==> config.mk <==
export PLATFORM = asap7
export DESIGN_NAME = reg_write_arbiter
export DESIGN_NICKNAME = d
export VERILOG_FILES = /design/src/rtl/reg_arb_pkg.sv /design/src/rtl/reg_write_arbiter_dff_bank.sv /design/src/rtl/reg_write_arbiter.sv
export SDC_FILE = /design/constraint.sdc
export NUM_CORES = 1
export LEC_CHECK = 0
export BUFFER_PORTS_ARGS = -buffer_cell BUFx2_ASAP7_75t_R
export CAP_MARGIN = 25
export CORE_ASPECT_RATIO = 0.8
export CORE_MARGIN = 1.2
export CORE_UTILIZATION = 50
export CORNER = BC
export CTS_CLUSTER_SIZE = 30
export DETAILED_ROUTE_END_ITERATION = 7
export GPL_TIMING_DRIVEN = 1
export PLACE_DENSITY_LB_ADDON = 0.1
export SYNTH_ARGS = -nofsm -noshare
export SYNTH_HDL_FRONTEND = slang
export SYNTH_HIERARCHICAL = 1
export SYNTH_MINIMUM_KEEP_SIZE = 0
export SYNTH_SLANG_ARGS = --single-unit
==> constraint.sdc <==
# times in ps, capacitances in fF
create_clock -name clk -period 211 [get_ports clk]
set_input_delay 10.55 -clock clk [delete_from_list [all_inputs] [get_ports clk]]
set_output_delay 10.55 -clock clk [all_outputs]
set_load 10 [all_outputs]
==> src/rtl/reg_arb_pkg.sv <==
// Shared types and defaults for the round-robin register write arbiter.
package reg_arb_pkg;

  localparam int WIDTH_DEF = 8;
  localparam int NREQ_DEF  = 4;
  localparam int IDW       = 2;

  typedef enum logic {
    IDLE  = 1'b0,
    GRANT = 1'b1
  } state_e;

endpackage

==> src/rtl/reg_write_arbiter_dff_bank.sv <==
// WIDTH-bit storage register with async reset, sync clear (dominant) and load enable.
module dff_bank #(
  parameter int WIDTH = 8
) (
  input  logic             clk,
  input  logic             rst,
  input  logic             clr,
  input  logic             load,
  input  logic [WIDTH-1:0] d,
  output logic [WIDTH-1:0] q,
  output logic [WIDTH-1:0] qn
);

  logic [WIDTH-1:0] q_q;

  always_ff @(posedge clk or posedge rst) begin
    if (rst) begin
      q_q <= '0;
    end else if (clr) begin
      q_q <= '0;
    end else if (load) begin
      q_q <= d;
    end
  end

  // Complement taken from the register itself so it tracks q even while in reset.
  assign q  = q_q;
  assign qn = ~q_q;

endmodule

==> src/rtl/reg_write_arbiter.sv <==
// Round-robin arbiter granting one requester per cycle a write into a shared register.
module reg_write_arbiter
  import reg_arb_pkg::*;
#(
  parameter int WIDTH = WIDTH_DEF,
  parameter int NREQ  = NREQ_DEF
) (
  input  logic                  clk,
  input  logic                  rst,
  input  logic [NREQ-1:0]       req,
  input  logic [NREQ*WIDTH-1:0] wdata,
  input  logic                  clr,
  output logic [NREQ-1:0]       gnt,
  output logic [WIDTH-1:0]      q,
  output logic [WIDTH-1:0]      qn,
  output logic                  wr_done,
  output logic [IDW-1:0]        last_id
);

  // Handshake: req is a level; a high gnt bit means that requester owns this
  // cycle and its wdata slot is written at the following edge unless clr is high.

  state_e           state_q, state_d;
  logic [NREQ-1:0]  gnt_q, gnt_d;
  logic [IDW-1:0]   last_id_q, last_id_d;
  logic             wr_done_q, wr_done_d;
  logic             load;
  logic             found;
  logic [IDW-1:0]   win;
  logic [IDW-1:0]   idx;
  logic [WIDTH-1:0] wr_data;

  always_ff @(posedge clk or posedge rst) begin
    if (rst) begin
      state_q   <= IDLE;
      gnt_q     <= '0;
      last_id_q <= IDW'(NREQ - 1);
      wr_done_q <= 1'b0;
    end else begin
      state_q   <= state_d;
      gnt_q     <= gnt_d;
      last_id_q <= last_id_d;
      wr_done_q <= wr_done_d;
    end
  end

  // Search upward from last_id+1; the final offset wraps onto the current
  // winner, which is skipped while in GRANT so nobody wins twice in a row.
  always_comb begin
    found = 1'b0;
    win   = '0;
    idx   = '0;
    for (int i = 1; i <= NREQ; i++) begin
      idx = last_id_q + IDW'(i);
      if (!found && req[idx] && !(state_q == GRANT && i == NREQ)) begin
        found = 1'b1;
        win   = idx;
      end
    end
  end

  always_comb begin
    state_d   = state_q;
    gnt_d     = '0;
    last_id_d = last_id_q;
    wr_done_d = 1'b0;
    load      = 1'b0;
    case (state_q)
      IDLE: begin
        if (!clr && found) begin
          state_d    = GRANT;
          gnt_d[win] = 1'b1;
          last_id_d  = win;
        end
      end
      GRANT: begin
        load      = !clr;
        wr_done_d = !clr;
        if (!clr && found) begin
          gnt_d[win] = 1'b1;
          last_id_d  = win;
        end else begin
          state_d = IDLE;
        end
      end
      default: state_d = IDLE;
    endcase
  end

  // last_id_q still names the granted requester at the write edge.
  assign wr_data = wdata[int'(last_id_q)*WIDTH +: WIDTH];

  dff_bank #(.WIDTH(WIDTH)) u_dff_bank (
    .clk  (clk),
    .rst  (rst),
    .clr  (clr),
    .load (load),
    .d    (wr_data),
    .q    (q),
    .qn   (qn)
  );

  assign gnt     = gnt_q;
  assign wr_done = wr_done_q;
  assign last_id = last_id_q;

endmodule

==> summary.md, run 1 <==
| Metric | Value |
|---|---|
| Yosys top cell area share | `29.52%` |
| Vias in the first global route | `1505` |
| Worst Hold Class | `primary input to async pin` |
| First-pass GRT wire length | `652 um` |
| Synthesized area | `20.54 um2` |
| Avg Inst Size Synth | `0.1148 um2` |
| Post-Syn Instances | `179` |
| Share of layout cells above drive strength 1 | `51.81%` |
| Worst Reg-to-Reg Cells | `6` |
| Post-CTS setup buffers | `0` |
| H-tree depth | `1` |
| Reg2Reg Capture Point | `last_id[1]` |
| CP max FO | `28` |
| Die footprint | `77.80 um2` |
| Synth area leader | `DFFASRHQNx1` |
| Initial Util | `53.78%` |
| Routed WL | `403 um` |
| CTS clock-pin slew for the worst setup and hold paths | `20 ps` |
| Vias | `1676` |
| Synth-to-Final Area Change | `27.75%` |
| DR pass1 iterations | `2` |
| Number of buffers added on ports | `61` |
| RSZ-0062 raised after global routing | `no` |
| Critical Path End Type | `register` |
| Part of the Yosys area used for sequential elements | `29.52%` |
| Finished Cell Area | `26.24 um2` |
| Post-DP Area | `25.88 um2` |
| Clk sinks | `16` |
| Post-route ant nets | `0` |
| Critical R2R Launch | `last_id[1]` |
| Fmax | `5132 MHz` |
| GPL Wtd Cong | `0.4953` |
| Setup crit end | `last_id[1]` |
| TritonCTS clock tree | `built` |
| CTS Buf Count | `3` |
| Layout Nets | `290` |
| Tot GR Track Use | `6.296%` |
| Total congestion overflow | `0` |
| Power Density | `33330 nW/um2` |
| Crit path launch | `last_id[1]` |
| Largest net degree at the start of global routing | `29` |
| Routed M3 length | `149 um` |
| Fin crit share | `92.35%` |
| Setup-failing EPs final | `0` |
| Synth top cells by count | `AND2x2 (22), INVx1 (22), AO21x1 (20), DFFASRHQNx1 (16), OA21x2 (14)` |
| Max clock buf depth | `2` |
| Clk_skew | `2.340 ps` |
| Cells after DPL | `284` |
| Clock latency on the worst-skew pair | `31 ps` |
| Primary FF master, synth | `DFFASRHQNx1` |
| Final hold vios | `0` |
| Post-synth ARST share | `100.0%` |
| Post-DP HPWL | `341.8 um` |
| Post-synth cell types | `27` |
| Minimum clock period | `194.9 ps` |
| Routed wire length per instance | `1.394 um` |
| Max Used Layer | `M5` |
| VDD IR max | `7799 uV` |
| DRC | `0` |
| DR WL M4 | `75 um` |
| Pleak | `15.51 nW` |
| Crit path DAT | `225 ps` |
| Syn. warnings | `33` |
| Area of the core | `38.20 um2` |
| Worst-Margin Slew | `75.90 ps` |
| Max cap viols | `0` |
| Vias/cell | `5.799` |
| Largest cells by area after synthesis | `DFFASRHQNx1 (30%), AND2x2 (9.4%), AO21x1 (8.5%)` |
| Slew HR | `76.28%` |
| Hold Worst Slack | `0.5412 ps` |
| Pins over their slew limit | `0` |
| DR iter-0 viols | `43` |
| Num ports | `62` |
| Worst R2R Setup Slack | `16 ps` |
| Power Total | `874.6 uW` |
| CP Data Required Time | `241 ps` |
| Routed M2 length | `151 um` |
| Die Ht | `8.133 um` |
| CP startpoint kind | `register` |
| Crit Path Class | `register to register` |
| Die width | `9.566 um` |
| Diodes inserted | `0` |
| Final setup TNS | `0 ps` |
| Flops & latches, synth | `16` |
| Final non-filler cell total | `289` |
| FP Rows | `20` |
| Status | `complete, no violations` |
| Clk root buf | `BUFx2` |
## sequential cells by signal, indices dropped and copies added, names as in the netlist
signal	count
u_dff_bank/q	8
gnt	4
last_id	2
state_q	1
wr_done	1
## per-stage QoR
step / utilization (%) / setup WS [ps]
floorplan: - / 26.52
global placement: 67.75 / 19.76
detailed placement: 67.75 / 19.09
CTS: 68.70 / 18.04
global route: 68.70 / 11.02
finish: 68.70 / 16.13
## how the worst min path moves through the flow
stage                     from              end  slack (ps)
after floorplan            rst           gnt[0]           8
after global routing       rst           gnt[0]           1
final                      rst  u_dff_bank/q[7]         0.5
after detailed placement   rst  u_dff_bank/q[7]          22
after CTS                  rst  u_dff_bank/q[7]         0.7
after global placement     rst  u_dff_bank/q[7]          21
## routing by layer
layer	up-vias	global-route usage (%)
M7	-	0
M1	708	-
M3	124	9.812
M4	24	3.751
M5	0	2.726
M2	820	15.13
M6	0	0
## cell families after synthesis
family          Yosys count  share of synthesized area (%)
buf+inv                  38                          11.85
simple gates             70                          31.37
flops                    16                          29.52
compound gates           53                          26.83
other cells               2                         0.4258
## power breakdown
group | leakage, nW | total [mW] | internal (mW) | switching (mW)
logic | 13.7 | 0.669 | 0.301 | 0.368
registers | 1.71 | 0.153 | 0.127 | 0.0265
clock network | 0.130 | 0.0523 | 0.0194 | 0.0329
## worst max-delay path, stage by stage (launching register included)
cell and delay [ps]:
DFFASRHQNx1 44, BUFx6f 21, INVx4 11, OR5x1 29, OA211x2 35, OA211x2 29, AO21x2 19
## what timing repair did
action,4_1_cts,5_1_grt
resized for setup,0,0
hold buffers,2,0
hold endpoints to repair,24,0
## cell usage in the layout, fill, tap and decap left out
master,instances
BUFx6f,1
OR3x1,3
OA21x2,14
AO21x2,1
AOI211x1,1
AO21x1,20
INVx1,22
AO22x1,1
OAI21x1,3
OR4x1,2
AND3x1,5
AOI22x1,1
NAND2x1,10
AO221x1,1
TIEHIx1,16
OR5x1,2
OR2x4,6
AND2x2,22
INVx4,1
OR2x2,11
NOR2x1,5
DFFASRHQNx1,16
BUFx3,4
AOI21x1,8
BUFx2,66
OA211x2,3
AND4x1,4
## final cells by class
type	instances	area, um2
Tap cell	40	1.166
Inverter	23	1.050
Multi-Input combinational cell	123	11.96
Timing Repair Buffer	68	5.088
Fill cell	246	11.96
Sequential cell	16	6.065
Tie cell	16	0.6998
Clock buffer	3	0.2187
Power figures use the tool's default switching activity.
==> run 2, diff against run 1 <==
Settings changed: BUFFER_PORTS_ARGS -buffer_cell BUFx2_ASAP7_75t_R to -buffer_cell BUFx4_ASAP7_75t_R.
==> summary.md, run 2 (same netlist as run 1, synthesis figures left out) <==
| Metric | Value |
|---|---|
| TritonCTS clock tree | `built (unchanged)` |
| Vias/cell | `5.990 (was 5.799)` |
| Die Ht | `8.133 um (unchanged)` |
| Diodes inserted | `0 (unchanged)` |
| Share of layout cells above drive strength 1 | `52.38% (was 51.81%)` |
| Crit-path max cell delay | `65 ps (was 44 ps)` |
| Max Used Layer | `M5 (unchanged)` |
| Post-DP HPWL | `364 um (was 341.8 um)` |
| Final non-filler cell total | `292 (was 289)` |
| Routed wire length per instance | `1.486 um (was 1.394 um)` |
| VDD IR max | `8938 uV (was 7799 uV)` |
| Clk sinks | `16 (unchanged)` |
| Status | `complete, no violations (unchanged)` |
| H-tree depth | `1 (unchanged)` |
| Pleak | `18.06 nW (was 15.51 nW)` |
| Clk_skew | `2.370 ps (was 2.340 ps)` |
| Die footprint | `77.80 um2 (unchanged)` |
| Worst slack, placed | `21.29 ps (was 19.09 ps)` |
| Most frequent cells in the layout | `BUFx4 (61), INVx1 (22), AND2x2 (22) (was BUFx2 (66), INVx1 (22), AND2x2 (22))` |
| Vias in the first global route | `1619 (was 1505)` |
| Final setup TNS | `0 ps (unchanged)` |
| Power Total | `942.0 uW (was 874.6 uW)` |
| Area of the core | `38.20 um2 (unchanged)` |
| Power Density | `33270 nW/um2 (was 33330 nW/um2)` |
| DR iter-0 viols | `45 (was 43)` |
| Clock latency on the worst-skew pair | `32 ps (was 31 ps)` |
| GPL Wtd Cong | `0.5031 (was 0.4953)` |
| Clk root buf | `BUFx2 (unchanged)` |
| Layout Nets | `292 (was 290)` |
| Most frequent CP cell | `AND3x1 (was OA211x2)` |
| Pins over their slew limit | `0 (unchanged)` |
| Routed M3 length | `178 um (was 149 um)` |
| Minimum clock period | `196.1 ps (was 194.9 ps)` |
| Number of buffers added on ports | `61 (unchanged)` |
| Post-CTS setup buffers | `0 (unchanged)` |
| Hold Worst Slack | `4.305 ps (was 0.5412 ps)` |
| Largest net degree at the start of global routing | `18 (was 29)` |
| Max cap viols | `0 (unchanged)` |
| Finished Cell Area | `28.31 um2 (was 26.24 um2)` |
| Routed M2 length | `174 um (was 151 um)` |
| CP Data Required Time | `232 ps (was 241 ps)` |
| DRC | `0 (unchanged)` |
| Crit path DAT | `217 ps (was 225 ps)` |
| Worst-Margin Slew | `84.24 ps (was 75.90 ps)` |
| Fin crit share | `92.95% (was 92.35%)` |
| Max reg flops | `8 (unchanged)` |
| Fmax | `5099 MHz (was 5132 MHz)` |
| Fill cells | `223 (was 246)` |
| CP max FO | `7 (was 28)` |
| Worst Hold Class | `primary input to async pin (unchanged)` |
| First-pass GRT wire length | `714 um (was 652 um)` |
| Crit Path Class | `register to register (unchanged)` |
| Num ports | `62 (unchanged)` |
| CP startpoint kind | `register (unchanged)` |
| Total congestion overflow | `0 (unchanged)` |
| Layout Utilization | `74.12% (was 68.70%)` |
| CTS clock-pin slew for the worst setup and hold paths | `20 ps (about the same)` |
| Area of the multi-input gates | `11.96 um2 (unchanged)` |
| Critical path cell sequence | `BUFx3, AND3x1, OR4x1, NAND2x1, OA211x2, AND3x1 (was BUFx6f, INVx4, OR5x1, OA211x2, OA211x2, AO21x2)` |
| Final hold vios | `0 (unchanged)` |
| Initial Util | `53.78% (unchanged)` |
| Cells after DPL | `286 (was 284)` |
| Synth-to-Final Area Change | `37.83% (was 27.75%)` |
| Routed WL | `434 um (was 403 um)` |
| Post-DP Area | `27.77 um2 (was 25.88 um2)` |
| Max clock buf depth | `2 (unchanged)` |
| Post-route ant nets | `0 (unchanged)` |
| Setup-failing EPs final | `0 (unchanged)` |
| Critical Path End Type | `register (unchanged)` |
| CTS Buf Count | `3 (unchanged)` |
| Slowest-stage cell, CP | `DFFASRHQNx1 (unchanged)` |
| Sequential cell area in the final layout | `6.065 um2 (unchanged)` |
| Final setup margin | `14.87 ps (was 16.13 ps)` |
| FP Rows | `20 (unchanged)` |
| Tot GR Track Use | `6.943% (was 6.296%)` |
| RSZ-0062 raised after global routing | `no (unchanged)` |
| Commonest non-fill, non-tap cell in the layout | `BUFx4 (was BUFx2)` |
| DR WL M4 | `59 um (was 75 um)` |
| Die width | `9.566 um (unchanged)` |
| Slew HR | `73.68% (was 76.28%)` |
| Vias | `1749 (was 1676)` |
| DR pass1 iterations | `3 (was 2)` |
run 2: changes by cell type in the layout (fill, tap and decap cells not counted), sizes merged:
cell,delta
BUF,+3
run 2: worst paths after layout:
kind,startpoint,endpoint,slack [ps],cells past startpoint
max in group asynchronous,rst,last_id[1],177,3
setup reg to reg,last_id[1],gnt[3],15,6
hold / removal,rst,u_dff_bank/q[5],4,3
min in group clk,clr,u_dff_bank/q[5],6,3
hold reg to reg,u_dff_bank/q[7],u_dff_bank/q[7],55,2
setup / recovery,last_id[1],gnt[3],15,6
run 2: worst max-delay path: cells and delay by family, from the launching register on:
kind                   cells  cell delay, ps
AND/OR/NAND/NOR            4              68
AO/OA/AOI/OAI              1              23
flip-flops                 1              65
buffers and inverters      1              27
run 2: what timing repair did:
item / 4_1_cts / 5_1_grt
resized for setup: 0 / 0
hold buffers: 2 / 0
endpoints found under the hold margin: 24 / 0
run 2: metal layers:
| layer | up-vias | GRT usage, % |
|---|---|---|
| M1 | 713 | - |
| M2 | 891 | 16.56 |
| M3 | 121 | 11.37 |
| M4 | 24 | 3.591 |
| M5 | 0 | 2.944 |
| M6 | 0 | 0 |
| M7 | - | 0 |
run 2: cell type report:
type | count | share of cell area (%)
Tie cell | 16 | 2.472
Inverter | 23 | 3.708
Sequential cell | 16 | 21.42
Tap cell | 40 | 4.119
Clock buffer | 4 | 1.390
Multi-Input combinational cell | 123 | 42.22
Timing Repair Buffer | 70 | 24.67
run 2: report_power, final:
part           switching, mW  internal, mW
Combinational          0.373         0.340
Sequential            0.0255         0.127
Clock                 0.0354        0.0405
Total                  0.434         0.508
==> run 3, diff against run 2 <==
Settings changed: BUFFER_PORTS_ARGS -buffer_cell BUFx4_ASAP7_75t_R to unset, CORE_UTILIZATION 50 to 63, DONT_BUFFER_PORTS set to 1.
==> summary.md, run 3 (same netlist as run 1, synthesis figures left out) <==
| Metric | Value |
|---|---|
| DRC | `0 (unchanged)` |
| Initial Util | `66.90% (was 53.78%)` |
| CP Data Required Time | `241 ps (was 232 ps)` |
| CP top delay family | `compound AO/OA/AOI/OAI gates (was simple AND/OR/NAND/NOR gates)` |
| TritonCTS clock tree | `built (unchanged)` |
| Diodes inserted | `0 (unchanged)` |
| Pleak | `12.86 nW (was 18.06 nW)` |
| Pins over their slew limit | `0 (unchanged)` |
| Slew HR | `73.90% (was 73.68%)` |
| Vias/cell | `6.539 (was 5.990)` |
| Layout Nets | `237 (was 292)` |
| FP Rows | `18 (was 20)` |
| Total congestion overflow | `0 (unchanged)` |
| CTS clock-pin slew for the worst setup and hold paths | `19 ps (was 20 ps)` |
| VDD IR max | `7347 uV (was 8938 uV)` |
| GPL Wtd Cong | `0.5282 (was 0.5031)` |
| Synth-to-Final Area Change | `8.802% (was 37.83%)` |
| Critical Path End Type | `register (unchanged)` |
| CP max FO | `27 (was 7)` |
| Num ports | `62 (unchanged)` |
| Die Ht | `7.507 um (was 8.133 um)` |
| Clk_skew | `2.141 ps (was 2.370 ps)` |
| Clk root buf | `BUFx2 (unchanged)` |
| Clock latency on the worst-skew pair | `31 ps (was 32 ps)` |
| Clk sinks | `16 (unchanged)` |
| CTS Buf Count | `3 (unchanged)` |
| Die footprint | `65.94 um2 (was 77.80 um2)` |
| Routed wire length per instance | `1.737 um (was 1.486 um)` |
| Max clock buf depth | `2 (unchanged)` |
| Area of the core | `30.71 um2 (was 38.20 um2)` |
| Crit path DAT | `224 ps (was 217 ps)` |
| Slowest-stage cell, CP | `DFFASRHQNx1 (unchanged)` |
| Share of layout cells above drive strength 1 | `38.78% (was 52.38%)` |
| H-tree depth | `1 (unchanged)` |
| Largest net degree at the start of global routing | `28 (was 18)` |
| Worst-Margin Slew | `83.53 ps (was 84.24 ps)` |
| CP startpoint kind | `register (unchanged)` |
| Routed WL | `403 um (was 434 um)` |
| Clk pwr share | `6.2% (was 8.1%)` |
| Status | `complete, no violations (unchanged)` |
| Worst Hold Class | `primary input to async pin (unchanged)` |
| Comb power frac | `72.3% (was 75.8%)` |
| Internal power | `417.3 uW (was 507.6 uW)` |
| DR iter-0 viols | `20 (was 45)` |
| Final hold vios | `0 (unchanged)` |
| Tot GR Track Use | `7.457% (was 6.943%)` |
| Die width | `8.784 um (was 9.566 um)` |
| Final setup TNS | `0 ps (unchanged)` |
| Layout Utilization | `72.79% (was 74.12%)` |
| Vias in the first global route | `1461 (was 1619)` |
| Max cap viols | `0 (unchanged)` |
| Post-DP HPWL | `325.9 um (was 364 um)` |
| Most frequent cells in the layout | `INVx1 (22), AND2x2 (22), AO21x1 (20) (was BUFx4 (61), INVx1 (22), AND2x2 (22))` |
| Switching share of power | `49.96% (was 46.11%)` |
| Fmax | `5133 MHz (was 5099 MHz)` |
| Minimum clock period | `194.8 ps (was 196.1 ps)` |
| Fin crit share | `92.32% (was 92.95%)` |
| Vias | `1517 (was 1749)` |
| Post-route ant nets | `0 (unchanged)` |
| Crit Path Class | `register to register (unchanged)` |
| First-pass GRT wire length | `660 um (was 714 um)` |
| CTS resizes | `0 (unchanged)` |
| Crit-path max cell delay | `56 ps (was 65 ps)` |
| Max reg flops | `8 (unchanged)` |
| RSZ-0062 raised after global routing | `no (unchanged)` |
| Power Density | `37310 nW/um2 (was 33270 nW/um2)` |
| Most frequent CP cell | `OA211x2 (was AND3x1)` |
| DR pass1 iterations | `3 (unchanged)` |
| Setup-failing EPs final | `0 (unchanged)` |
| Number of buffers added on ports | `0 (was 61)` |
| Critical path cell sequence | `BUFx6f, OR5x1, OA211x2, OA211x2, AO21x2 (was BUFx3, AND3x1, OR4x1, NAND2x1, OA211x2, AND3x1)` |
| Reg power frac | `21.5% (was 16.2%)` |
| Worst path bufs/invs | `1 (unchanged)` |
| Sw Pwr | `416.6 uW (was 434.4 uW)` |
==> run 3: changes by cell type in the layout (fill, tap and decap cells not counted), sizes merged <==
cell,delta
BUF,-56
==> run 3: worst paths after layout <==
kind / start / endpoint / slack (ps) / depth (start not counted)
setup / recovery: last_id[1] / last_id[1] / 16 / 5
hold / removal: rst / state_q / 1 / 3
setup reg to reg: last_id[1] / last_id[1] / 16 / 5
hold reg to reg: state_q / wr_done / 60 / 1
max in group asynchronous: rst / last_id[1] / 181 / 3
min in group clk: wdata[23] / u_dff_bank/q[7] / 8 / 4
==> run 3: final cells by class <==
| class | instances | area [um2] |
|---|---|---|
| sequential | 16 | 6.065 |
| timing repair buffer | 15 | 1.312 |
| multi-input combinational | 123 | 11.96 |
| tie | 16 | 0.6998 |
| fill | 192 | 8.354 |
| tap | 36 | 1.050 |
| inverter | 23 | 1.050 |
| clock buffer | 3 | 0.2187 |
==> run 3: stage by stage <==
step	setup WS [ps]	area (um2)	power, mW	instances	hold WS (ps)
after floorplan	26.52	21.16	0.7530	193	7.732
after global placement	19.05	21.55	0.7714	221	6.154
after detailed placement	18.84	21.55	0.7796	221	6.387
after CTS	16.05	22.35	0.8358	232	0.2295
after global routing	11.72	22.35	0.8660	232	2.077
final	16.20	22.35	0.8339	232	1.096
==> run 3: per-layer routing <==
metal	share of wire [%]	global-route usage (%)	vias up	wire length, um
M1	-	-	602	-
M2	37	16.78	775	150
M3	38	11.89	122	152
M4	18	4.806	18	72
M5	6.5	3.804	0	26
M6	0	0	0	0
M7	0	0	-	0
==> run 3: power by group through the flow <==
| stage | Combinational [mW] | Sequential, mW | Clock [mW] |
|---|---|---|---|
| 2_1_floorplan | 0.572 | 0.181 | 0 |
| 6_report | 0.603 | 0.179 | 0.0520 |
| 4_1_cts | 0.604 | 0.179 | 0.0518 |
| 3_5_place_dp | 0.598 | 0.181 | 0 |
| 5_1_grt | 0.629 | 0.182 | 0.0550 |
| 3_3_place_gp | 0.590 | 0.182 | 0 |
==> run 3: tightest hold or removal path: cells and delay by family <==
kind | cells | cell delay (ps)
buf+inv | 3 | 45
==> run 3: timing repair <==
action                                  CTS  global route
hold endpoints to repair                 29             0
endpoints found under the setup margin    0             0
hold buffers                              8             0
setup buffers                             0             0
